`config.mk`:
```
export PLATFORM = asap7
export DESIGN_NAME = dbg_decode
export DESIGN_NICKNAME = d
export VERILOG_FILES = /design/src/rtl/dbg_decode.sv
export SDC_FILE = /design/constraint.sdc
export NUM_CORES = 1
export LEC_CHECK = 0
export ABC_AREA = 1
export BUFFER_PORTS_ARGS = -buffer_cell BUFx2_ASAP7_75t_R
export CAP_MARGIN = 10
export CELL_PAD_IN_SITES_DETAIL_PLACEMENT = 2
export CELL_PAD_IN_SITES_GLOBAL_PLACEMENT = 2
export CORE_MARGIN = 0.75
export CORE_UTILIZATION = 37
export CORNER = TC
export DETAILED_ROUTE_END_ITERATION = 16
export GPL_ROUTABILITY_DRIVEN = 0
export GPL_TIMING_DRIVEN = 0
export PLACE_DENSITY_LB_ADDON = 0.3
export SLEW_MARGIN = 5
export SYNTH_ARGS = -nofsm -noshare
export SYNTH_HDL_FRONTEND = slang
export SYNTH_SLANG_ARGS = --single-unit
```
`constraint.sdc`:
```
# times in ps, capacitances in fF
create_clock -name clk -period 340 [get_ports clk]
set_input_delay 68 -clock clk [delete_from_list [all_inputs] [get_ports clk]]
set_output_delay 68 -clock clk [all_outputs]
set_load 3 [all_outputs]
```
`src/rtl/dbg_decode.sv`:
```
// dbg_decode: decode stage of the debug pipeline.
// Takes {pc, inst} pairs over valid/ready, decodes the RISC-V SYSTEM-class
// instructions into one-hot op flags and presents them registered to the
// execute stage. A one-entry skid buffer keeps in_ready purely registered.
// Once an ebreak has been handed downstream the stage halts until reset.
module dbg_decode #(
    parameter int CNT_W = 32
) (
    input  logic             clk,
    input  logic             rst_n,
    input  logic             flush,
    input  logic             in_valid,
    output logic             in_ready,
    input  logic [63:0]      in_pc,
    input  logic [31:0]      in_inst,
    output logic             out_valid,
    input  logic             out_ready,
    output logic [63:0]      out_pc,
    output logic             ebreak_op,
    output logic             ecall_op,
    output logic             mret_op,
    output logic             wfi_op,
    output logic             illegal_op,
    output logic             halted,
    output logic [CNT_W-1:0] inst_count
);

    localparam logic [6:0] OPC_SYSTEM = 7'b1110011;

    // Op flag vectors are packed as {ebreak, ecall, mret, wfi, illegal}.
    localparam int OP_EBREAK  = 4;
    localparam int OP_ECALL   = 3;
    localparam int OP_MRET    = 2;
    localparam int OP_WFI     = 1;
    localparam int OP_ILLEGAL = 0;

    logic [4:0]  dec_ops;
    logic [4:0]  out_ops;
    logic        skid_valid;
    logic [63:0] skid_pc;
    logic [4:0]  skid_ops;
    logic        accept;
    logic        out_hs;

    // Skid slot and halt are both registers, so in_ready never depends on
    // anything combinational from downstream.
    assign in_ready = ~skid_valid & ~halted;
    assign accept   = in_valid & in_ready;
    assign out_hs   = out_valid & out_ready;

    assign ebreak_op  = out_ops[OP_EBREAK];
    assign ecall_op   = out_ops[OP_ECALL];
    assign mret_op    = out_ops[OP_MRET];
    assign wfi_op     = out_ops[OP_WFI];
    assign illegal_op = out_ops[OP_ILLEGAL];

    // Decode the incoming word into at most one op flag; any SYSTEM funct3=0
    // word that is not one of the four supported encodings is illegal.
    always_comb begin
        dec_ops = '0;
        if (in_inst == 32'h0000_0000 || in_inst == 32'hFFFF_FFFF ||
            in_inst[1:0] != 2'b11) begin
            dec_ops[OP_ILLEGAL] = 1'b1;
        end else if (in_inst[6:0] == OPC_SYSTEM && in_inst[14:12] == 3'b000) begin
            if (in_inst[11:7] == 5'd0 && in_inst[19:15] == 5'd0) begin
                case (in_inst[31:20])
                    12'h000: dec_ops[OP_ECALL]   = 1'b1;
                    12'h001: dec_ops[OP_EBREAK]  = 1'b1;
                    12'h302: dec_ops[OP_MRET]    = 1'b1;
                    12'h105: dec_ops[OP_WFI]     = 1'b1;
                    default: dec_ops[OP_ILLEGAL] = 1'b1;
                endcase
            end else begin
                dec_ops[OP_ILLEGAL] = 1'b1;
            end
        end
    end

    // OUT/SKID storage: refill OUT from SKID on a drain, otherwise load the
    // accepted instruction into OUT if it is free or draining, else into SKID.
    always_ff @(posedge clk or negedge rst_n) begin
        if (!rst_n) begin
            out_valid  <= 1'b0;
            out_pc     <= '0;
            out_ops    <= '0;
            skid_valid <= 1'b0;
            skid_pc    <= '0;
            skid_ops   <= '0;
        end else if (flush) begin
            out_valid  <= 1'b0;
            skid_valid <= 1'b0;
        end else if (out_hs && skid_valid) begin
            out_valid  <= 1'b1;
            out_pc     <= skid_pc;
            out_ops    <= skid_ops;
            skid_valid <= 1'b0;
        end else if (accept && (!out_valid || out_hs)) begin
            out_valid <= 1'b1;
            out_pc    <= in_pc;
            out_ops   <= dec_ops;
        end else if (accept) begin
            skid_valid <= 1'b1;
            skid_pc    <= in_pc;
            skid_ops   <= dec_ops;
        end else if (out_hs) begin
            out_valid <= 1'b0;
        end
    end

    // Sticky halt once an ebreak leaves the stage; flush cannot clear it.
    always_ff @(posedge clk or negedge rst_n) begin
        if (!rst_n) begin
            halted <= 1'b0;
        end else if (out_hs && out_ops[OP_EBREAK]) begin
            halted <= 1'b1;
        end
    end

    // Count every output handshake, including one that coincides with flush.
    always_ff @(posedge clk or negedge rst_n) begin
        if (!rst_n) begin
            inst_count <= '0;
        end else if (out_hs) begin
            inst_count <= inst_count + CNT_W'(1);
        end
    end

endmodule

```
`asap7_excerpts/config.mk`:
```
# Excerpt of asap7/config.mk
# A value set with ?= is a default, which the design's own settings replace.
export DONT_USE_CELLS          = *x1p*_ASAP7* *xp*_ASAP7*
export DONT_USE_CELLS          += SDF* ICG*
export IO_PLACER_H             ?= M4
export IO_PLACER_V             ?= M5
export MIN_ROUTING_LAYER       ?= M2
export MIN_CLK_ROUTING_LAYER   ?= M4
export MAX_ROUTING_LAYER       ?= M7
```
`asap7_excerpts/tech.lef`:
```
# Excerpt of asap7/lef/asap7_tech_1x_201209.lef
LAYER M1
  TYPE ROUTING ;
  DIRECTION VERTICAL ;
  PITCH 0.036 ;
  WIDTH 0.018 ;
END M1
LAYER M2
  TYPE ROUTING ;
  DIRECTION HORIZONTAL ;
  WIDTH 0.018 ;
  PITCH 0.045 0.036 ;
END M2
LAYER M3
  TYPE ROUTING ;
  DIRECTION VERTICAL ;
  PITCH 0.036 ;
  WIDTH 0.018 ;
END M3
LAYER M4
  TYPE ROUTING ;
  DIRECTION HORIZONTAL ;
  PITCH 0.048 ;
  WIDTH 0.024 ;
END M4
LAYER M5
  TYPE ROUTING ;
  DIRECTION VERTICAL ;
  PITCH 0.048 ;
  WIDTH 0.024 ;
END M5
LAYER M6
  TYPE ROUTING ;
  DIRECTION HORIZONTAL ;
  PITCH 0.064 ;
  WIDTH 0.032 ;
END M6
LAYER M7
  TYPE ROUTING ;
  DIRECTION VERTICAL ;
  PITCH 0.064 ;
  WIDTH 0.032 ;
  TYPE ROUTING ;
  DIRECTION VERTICAL ;
END M7
# Excerpt of asap7/lef/asap7sc7p5t_28_R_1x_220121a.lef
SITE asap7sc7p5t
  CLASS CORE ;
  SIZE 0.054 BY 0.270 ;
END asap7sc7p5t
```
`asap7_excerpts/setRC.tcl`:
```
# Excerpt of asap7/setRC.tcl
# Resistance in kohm and capacitance in fF, per um of wire. Final timing uses extracted values instead.
set_layer_rc -layer M2 -resistance 4.62311E-02 -capacitance 1.84542E-01
set_layer_rc -layer M3 -resistance 3.63251E-02 -capacitance 1.53955E-01
set_layer_rc -layer M4 -resistance 2.03083E-02 -capacitance 1.89434E-01
set_layer_rc -layer M5 -resistance 1.93005E-02 -capacitance 1.71593E-01
set_layer_rc -layer M6 -resistance 1.18619E-02 -capacitance 1.76146E-01
set_layer_rc -layer M7 -resistance 1.25311E-02 -capacitance 1.47030E-01
set_wire_rc -signal -resistance 3.23151E-02 -capacitance 1.73323E-01
set_wire_rc -clock -resistance 5.13971E-02 -capacitance 1.44549E-01
```
`asap7_excerpts/cells.lib`:
```
/* Parts of the Liberty data used for synthesis and timing (excerpt, values as in the source). It
   holds, for a selection of cell families, the type with the most total area after synthesis. It
   also covers part of the worst setup path after synthesis. Some of that path's arcs have their
   delay table, with only the index points near the path's slews and loads. Of an arc's conditions,
   only those that set its delay on the path are kept. Units and nominal conditions, the same in
   each file, are given once. Other cells, attributes and tables are omitted. */
/* asap7/lib/NLDM/asap7sc7p5t_AO_RVT_TT_nldm_211120.lib.gz */
library (asap7sc7p5t_AO_RVT_TT_nldm_211120) {
  delay_model : table_lookup;
  capacitive_load_unit (1,ff);
  leakage_power_unit : "1pW";
  time_unit : "1ps";
  voltage_unit : "1V";
  nom_temperature : 25;
  nom_voltage : 0.7;
  operating_conditions (PVT_0P7V_25C) {
    process : 1;
    temperature : 25;
    voltage : 0.7;
  }
  cell (AO21x1_ASAP7_75t_R) {
    area : 0.08748;
    leakage_power () {
      value : 121.333;
    }
    pin (Y) {
      direction : output;
      function : "(A1 * A2) + (B)";
      max_capacitance : 46.08;
    }
    pin (A1) {
      direction : input;
      capacitance : 0.556025;
      rise_capacitance : 0.556025;
      fall_capacitance : 0.547479;
    }
    pin (A2) {
      direction : input;
      capacitance : 0.57002;
      rise_capacitance : 0.57002;
      fall_capacitance : 0.56961;
    }
    pin (B) {
      direction : input;
      capacitance : 0.570737;
      rise_capacitance : 0.56451;
      fall_capacitance : 0.570737;
    }
  }
}
/* asap7/lib/NLDM/asap7sc7p5t_INVBUF_RVT_TT_nldm_220122.lib.gz */
library (asap7sc7p5t_INVBUF_RVT_TT_nldm_211120) {
  lu_table_template (delay_template_7x7_x1) {
    variable_1 : input_net_transition;
    variable_2 : total_output_net_capacitance;
  }
  cell (BUFx3_ASAP7_75t_R) {
    area : 0.08748;
    pin (Y) {
      direction : output;
      function : "A";
      max_capacitance : 92.16;
      timing () {
        related_pin : "A";
        timing_sense : positive_unate;
        timing_type : combinational;
        cell_fall (delay_template_7x7_x1) {
          index_1 ("20, 40");
          index_2 ("5.76, 11.52");
          values ( \
            "27.9728, 34.4761", \
            "34.4179, 41.1153" \
          );
        }
      }
    }
    pin (A) {
      direction : input;
      capacitance : 0.62959;
      rise_capacitance : 0.62959;
      fall_capacitance : 0.629566;
    }
  }
}
/* asap7/lib/NLDM/asap7sc7p5t_SEQ_RVT_TT_nldm_220123.lib */
library (asap7sc7p5t_SEQ_RVT_TT_nldm_220123) {
  lu_table_template (delay_template_7x7) {
    variable_1 : input_net_transition;
    variable_2 : total_output_net_capacitance;
  }
  cell (DFFASRHQNx1_ASAP7_75t_R) {
    area : 0.37908;
    leakage_power () {
      value : 288.555;
    }
    pin (QN) {
      direction : output;
      function : "IQN";
      max_capacitance : 46.08;
      timing () {
        related_pin : "CLK";
        timing_sense : non_unate;
        timing_type : rising_edge;
        cell_rise (delay_template_7x7) {
          index_1 ("5, 10");
          index_2 ("2.88, 5.76");
          values ( \
            "65.0016, 79.1087", \
            "66.7304, 80.8384" \
          );
        }
      }
    }
    pin (CLK) {
      direction : input;
      capacitance : 0.462899;
      rise_capacitance : 0.462899;
      fall_capacitance : 0.461096;
    }
    pin (D) {
      direction : input;
      capacitance : 0.561679;
      rise_capacitance : 0.561679;
      fall_capacitance : 0.558755;
    }
    pin (RESETN) {
      direction : input;
      capacitance : 0.73979;
      rise_capacitance : 0.73979;
      fall_capacitance : 0.737324;
    }
    pin (SETN) {
      direction : input;
      capacitance : 1.07945;
      rise_capacitance : 1.07724;
      fall_capacitance : 1.07945;
    }
    ff (IQN,IQNN) {
      clear : "!SETN";
      clocked_on : "CLK";
      next_state : "!D";
      preset : "!RESETN";
    }
  }
}
/* asap7/lib/NLDM/asap7sc7p5t_SIMPLE_RVT_TT_nldm_211120.lib.gz */
library (asap7sc7p5t_SIMPLE_RVT_TT_nldm_211120) {
  lu_table_template (delay_template_7x7_x1) {
    variable_1 : input_net_transition;
    variable_2 : total_output_net_capacitance;
  }
  cell (AND2x2_ASAP7_75t_R) {
    area : 0.08748;
    leakage_power () {
      value : 149.786;
    }
    pin (Y) {
      direction : output;
      function : "(A * B)";
      max_capacitance : 92.16;
    }
    pin (A) {
      direction : input;
      capacitance : 0.483326;
      rise_capacitance : 0.483326;
      fall_capacitance : 0.470103;
    }
    pin (B) {
      direction : input;
      capacitance : 0.526322;
      rise_capacitance : 0.526025;
      fall_capacitance : 0.526322;
    }
  }
  cell (NAND3x1_ASAP7_75t_R) {
    area : 0.16038;
    pin (Y) {
      direction : output;
      function : "(!A) + (!B) + (!C)";
      max_capacitance : 46.08;
      timing () {
        related_pin : "A";
        timing_sense : negative_unate;
        timing_type : combinational;
        cell_rise (delay_template_7x7_x1) {
          index_1 ("20, 40, 80");
          index_2 ("1.44, 2.88, 5.76");
          values ( \
            "18.0417, 23.9237, 35.6687", \
            "24.0707, 31.2752, 42.906", \
            "32.7135, 42.4809, 57.1738" \
          );
        }
      }
      timing () {
        related_pin : "B";
        timing_sense : negative_unate;
        timing_type : combinational;
        cell_rise (delay_template_7x7_x1) {
          index_1 ("20, 40");
          index_2 ("2.88, 5.76");
          values ( \
            "26.4551, 37.9972", \
            "33.9196, 45.5237" \
          );
        }
      }
    }
    pin (A) {
      direction : input;
      capacitance : 1.29358;
      rise_capacitance : 1.29249;
      fall_capacitance : 1.29358;
    }
    pin (B) {
      direction : input;
      capacitance : 1.26033;
      rise_capacitance : 1.26033;
      fall_capacitance : 1.20717;
    }
    pin (C) {
      direction : input;
      capacitance : 1.208;
      rise_capacitance : 1.208;
      fall_capacitance : 1.14982;
    }
  }
  cell (NOR2x1_ASAP7_75t_R) {
    area : 0.08748;
    leakage_power () {
      value : 82.0628;
    }
    pin (Y) {
      direction : output;
      function : "(!A * !B)";
      max_capacitance : 46.08;
    }
    pin (A) {
      direction : input;
      capacitance : 1.00136;
      rise_capacitance : 0.963743;
      fall_capacitance : 1.00136;
    }
    pin (B) {
      direction : input;
      capacitance : 1.01718;
      rise_capacitance : 1.01718;
      fall_capacitance : 1.01471;
    }
  }
  cell (NOR3x1_ASAP7_75t_R) {
    area : 0.16038;
    pin (Y) {
      direction : output;
      function : "(!A * !B * !C)";
      max_capacitance : 46.08;
      timing () {
        related_pin : "A";
        timing_sense : negative_unate;
        timing_type : combinational;
        cell_fall (delay_template_7x7_x1) {
          index_1 ("20, 40, 80, 160");
          index_2 ("0.72, 1.44, 2.88");
          values ( \
            "13.0715, 16.1143, 21.1043", \
            "17.0193, 21.0426, 27.5127", \
            "22.5826, 27.9896, 36.6271", \
            "30.4854, 37.734, 49.5325" \
          );
        }
      }
    }
    pin (A) {
      direction : input;
      capacitance : 1.31584;
      rise_capacitance : 1.31584;
      fall_capacitance : 1.31276;
    }
    pin (B) {
      direction : input;
      capacitance : 1.27821;
      rise_capacitance : 1.22697;
      fall_capacitance : 1.27821;
    }
    pin (C) {
      direction : input;
      capacitance : 1.2352;
      rise_capacitance : 1.17855;
      fall_capacitance : 1.2352;
    }
  }
  cell (XOR2x2_ASAP7_75t_R) {
    area : 0.16038;
    pin (Y) {
      direction : output;
      function : "(A * !B) + (!A * B)";
      max_capacitance : 92.16;
      timing () {
        related_pin : "A";
        timing_sense : negative_unate;
        timing_type : combinational;
        when : "B";
        cell_rise (delay_template_7x7_x1) {
          index_1 ("5, 10, 20");
          index_2 ("1.44, 2.88, 5.76");
          values ( \
            "32.1664, 35.9781, 42.4961", \
            "33.7981, 37.603, 44.1245", \
            "37.0541, 40.8184, 47.3287" \
          );
        }
      }
    }
    pin (A) {
      direction : input;
      capacitance : 0.920837;
      rise_capacitance : 0.839147;
      fall_capacitance : 0.920837;
    }
    pin (B) {
      direction : input;
      capacitance : 0.972031;
      rise_capacitance : 0.972031;
      fall_capacitance : 0.964337;
    }
  }
}
```
# The excerpt's cells in the synthesized netlist
# synth_cell_usage
cell	count	area_um2
DFFASRHQNx1	173	65.581
AO21x1	184	16.096
NOR2x1	154	13.472
AND2x2	80	6.998
XOR2x2	20	3.208
NOR3x1	8	1.283
NAND3x1	7	1.123
BUFx3	9	0.787
other types (25)	286	21.331
all cells	921	129.879

# Slew, load and delay along the worst setup path after synthesis
# Ideal clock, no wire load.
# synth_launch
kind	register to register
launch_clk_at_ps	0.0
# synth_arcs
cell	pins	edge_in_out	in_slew_ps	fanout	output_load_fF	cell_delay_ps
DFFASRHQNx1	CLK -> QN	rise -> rise	0.0	5	3.98	68.6
NOR2x1	A -> Y	rise -> fall	48.4	2	2.36	27.7
NAND3x1	B -> Y	fall -> rise	29.5	5	3.44	32.2
NOR3x1	A -> Y	rise -> fall	44.0	3	2.51	26.7
BUFx3	A -> Y	fall -> fall	33.5	10	7.59	34.4
NAND3x1	A -> Y	fall -> rise	21.9	3	3.17	25.8
NOR3x1	A -> Y	rise -> fall	41.5	1	0.92	18.4
XOR2x2	A -> Y	fall -> rise	17.9	1	0.56	34.1
# synth_path_end
t_arrival_ps	268.0
required_ps	321.1
slack_ps	53.1

==> impl_metrics.ini <==
[place]
placed_area_sq_um = 157.2
portBuffers = 204
post-dp-hpwl_um = 2305

[synth]
synthTopCellsByArea = DFFASRHQNx1 (50%), AO21x1 (12%), NOR2x1 (10%)
yosys.area.top_type = DFFASRHQNx1
yosys_warnings = 1
synth_flop_cell = DFFASRHQNx1
yosys_register_bits = 173
synth_top_area_share_pct = 50.49
syn-instance-count = 921
yosysMostFrequentCell = AO21x1
synthesis.area_sq_um = 129.9
synthTopCellsByCount = AO21x1 (184), DFFASRHQNx1 (173), NOR2x1 (154)
avgSynthCellArea_sq_um = 0.1410
ys_seq_area_share_pct = 50.49
async_flop_share_pct = 100.0
netlist-cell-type-count = 33

[drt]
first_pass_iters = 4
viasPerCell = 6.217
post_drt_wl_per_cell_um = 2.077
postRouteAntennaNets = 0
num_vias = 9494
drc = 0
wl_um = 3172
drt_iter0_drc = 220

[cells_and_area]
antenna_cells = 0
fin_area_sq_um = 166.5
fin_util_pct = 47.82
nNetsFinal = 1477
drive_gt1_share_pct = 34.49
area_growth_pct = 28.17

[critical_path]
crit_required_ps = 407
rr_worst_depth = 8
cp_top_family = buffers and inverters
path_buf_inv = 5
cp-end-kind = register
start_kind = register
cp_common_cell = INVx2
worst-setup-path-type = reg2reg
path_cells = INVx2 > AND3x1 > BUFx6f > INVx2 > BUFx3 > BUFx2 > AO21x1 > NAND2x1
r2r_start = skid_valid
cp_data_arrival_time_ps = 390
critPathLaunch = skid_valid
slowest_delay_ps = 72
cp.depth = 8
crit_path_top_delay_cell = DFFASRHQNx1
crit_path_max_fanout = 10

[grt]
grt_first_pass_wirelength_um = 4960
overflow = 0
grtUsageTotal_pct = 9.484
grt_pass1_vias = 9863
grt_max_degree = 63

[clock_tree]
clock-sinks = 173
clockRootBuffer = BUFx4
clkTransAtPathRegs_ps = 18
clk_latency_ps = 87
cts_max_level = 4
cts_buffers = 17
hold_buffers = 45
postCtsSetupRepairBufs = 0
post_cts_resized = 0
clk_path_buf_depth = 2
tritoncts = done

[sta]
tightest_slew_ps = 127.3
rsz0062_at_grt = no
finClkSkew_ps = 5.925
relSlewSlack_pct = 60.20
hold_viol = 0
period_share_pct = 94.94
clock.fmax_ghz = 3.098
final_max_slew_viol_count = 0
finalSetupViolations = 0
finalCriticalPeriod_ps = 322.8

[die]
start_util_pct = 37.31
die_area_sq_um = 409.5
core_area_sq_um = 348.1
row_count = 69
io_pins = 205
die_h_um = 20.24
die_w_um = 20.24

[worst_hold_path]
worstHoldStart = in_pc[50]
hp-class = in2reg
hold_path_depth = 2

[pwr]
powerDensity_nw_per_um2 = 11080
p_leak_nw = 116.4
irDropWorstVdd_v = 0.003322

[run_status]
outcome = complete, no violations

[run]
cap_violations = 0
## area by class of cell
cell class / instances / area [sq um]
fillers: 2374 / 181.6
flip-flops and latches: 173 / 65.58
multi-input cells: 577 / 54.40
repair buffers: 264 / 20.02
tie cells: 173 / 7.567
inverters: 125 / 5.599
plain buffers: 45 / 4.257
well taps: 138 / 4.024
clock buffers: 21 / 3.995
clock inverters: 11 / 1.021
## state kept, by name, indices dropped and copies added (netlist names)
register / cells
out_valid: 1
skid_pc: 64
skid_ops: 5
inst_count: 32
out_ops: 5
skid_valid: 1
out_pc: 64
halted: 1
## through the flow
step	setup TNS [ps]	hold slack [ps]	worst slack, ps	instances	power [mW]
final	0	7.378	17.21	1527	1.844
after global placement	-7834	59.55	-59.58	1435	1.331
after floorplan	0	46.84	53.07	1093	1.190
after global routing	0	0.05999	2.860	1527	1.908
after CTS	0	0.09179	10.71	1514	1.852
after detailed placement	0	59.40	13.50	1437	1.343
## placed cells by master (no fill, tap or decap), types with 17 or more instances in the layout
master       count
AO21x2          23
AO21x1         184
XOR2x2          20
DFFASRHQNx1    173
NAND2x1         28
AND2x2          80
BUFx10          17
AND3x1          30
NOR2x1         154
BUFx2          286
INVx1          119
TIEHIx1        173
## cells by family (layout without fill, tap and decap cells)
family | Yosys count | count (layout) | share of synthesized area, %
AO/OA/AOI/OAI | 229 | 229 | 16.17
XOR/XNOR | 21 | 21 | 2.604
buffers and inverters | 170 | 466 | 7.589
flip-flops | 173 | 173 | 50.49
other | 1 | 173 | 0.03368
AND/OR/NAND/NOR | 327 | 327 | 23.11
## layer usage
metal	vias to the layer above	GRT usage, %	wire (um)
M1	3647	-	-
M7	-	0	0
M3	415	20.04	1598
M6	0	0	0
M4	141	3.068	226
M2	5291	20.28	1222
M5	0	2.926	125
## path summary, 6_finish.rpt
check / endpoint / slack [ps]
worst max register to register: out_ops[4] / 17
worst min register to register: out_ops[1] / 60
worst max-delay path: out_ops[4] / 17
min in group asynchronous: out_pc[13] / 10
worst min-delay path: skid_pc[50] / 7
max in group asynchronous: inst_count[25] / 197
## where the power goes
group	leakage [nW]	total (mW)	switching [mW]	internal, mW
clock	7.11	0.501	0.244	0.257
combinational	79.8	0.552	0.274	0.278
sequential	29.5	0.791	0.0987	0.692
total	116	1.84	0.617	1.23
(Power assumes the default switching activity.)
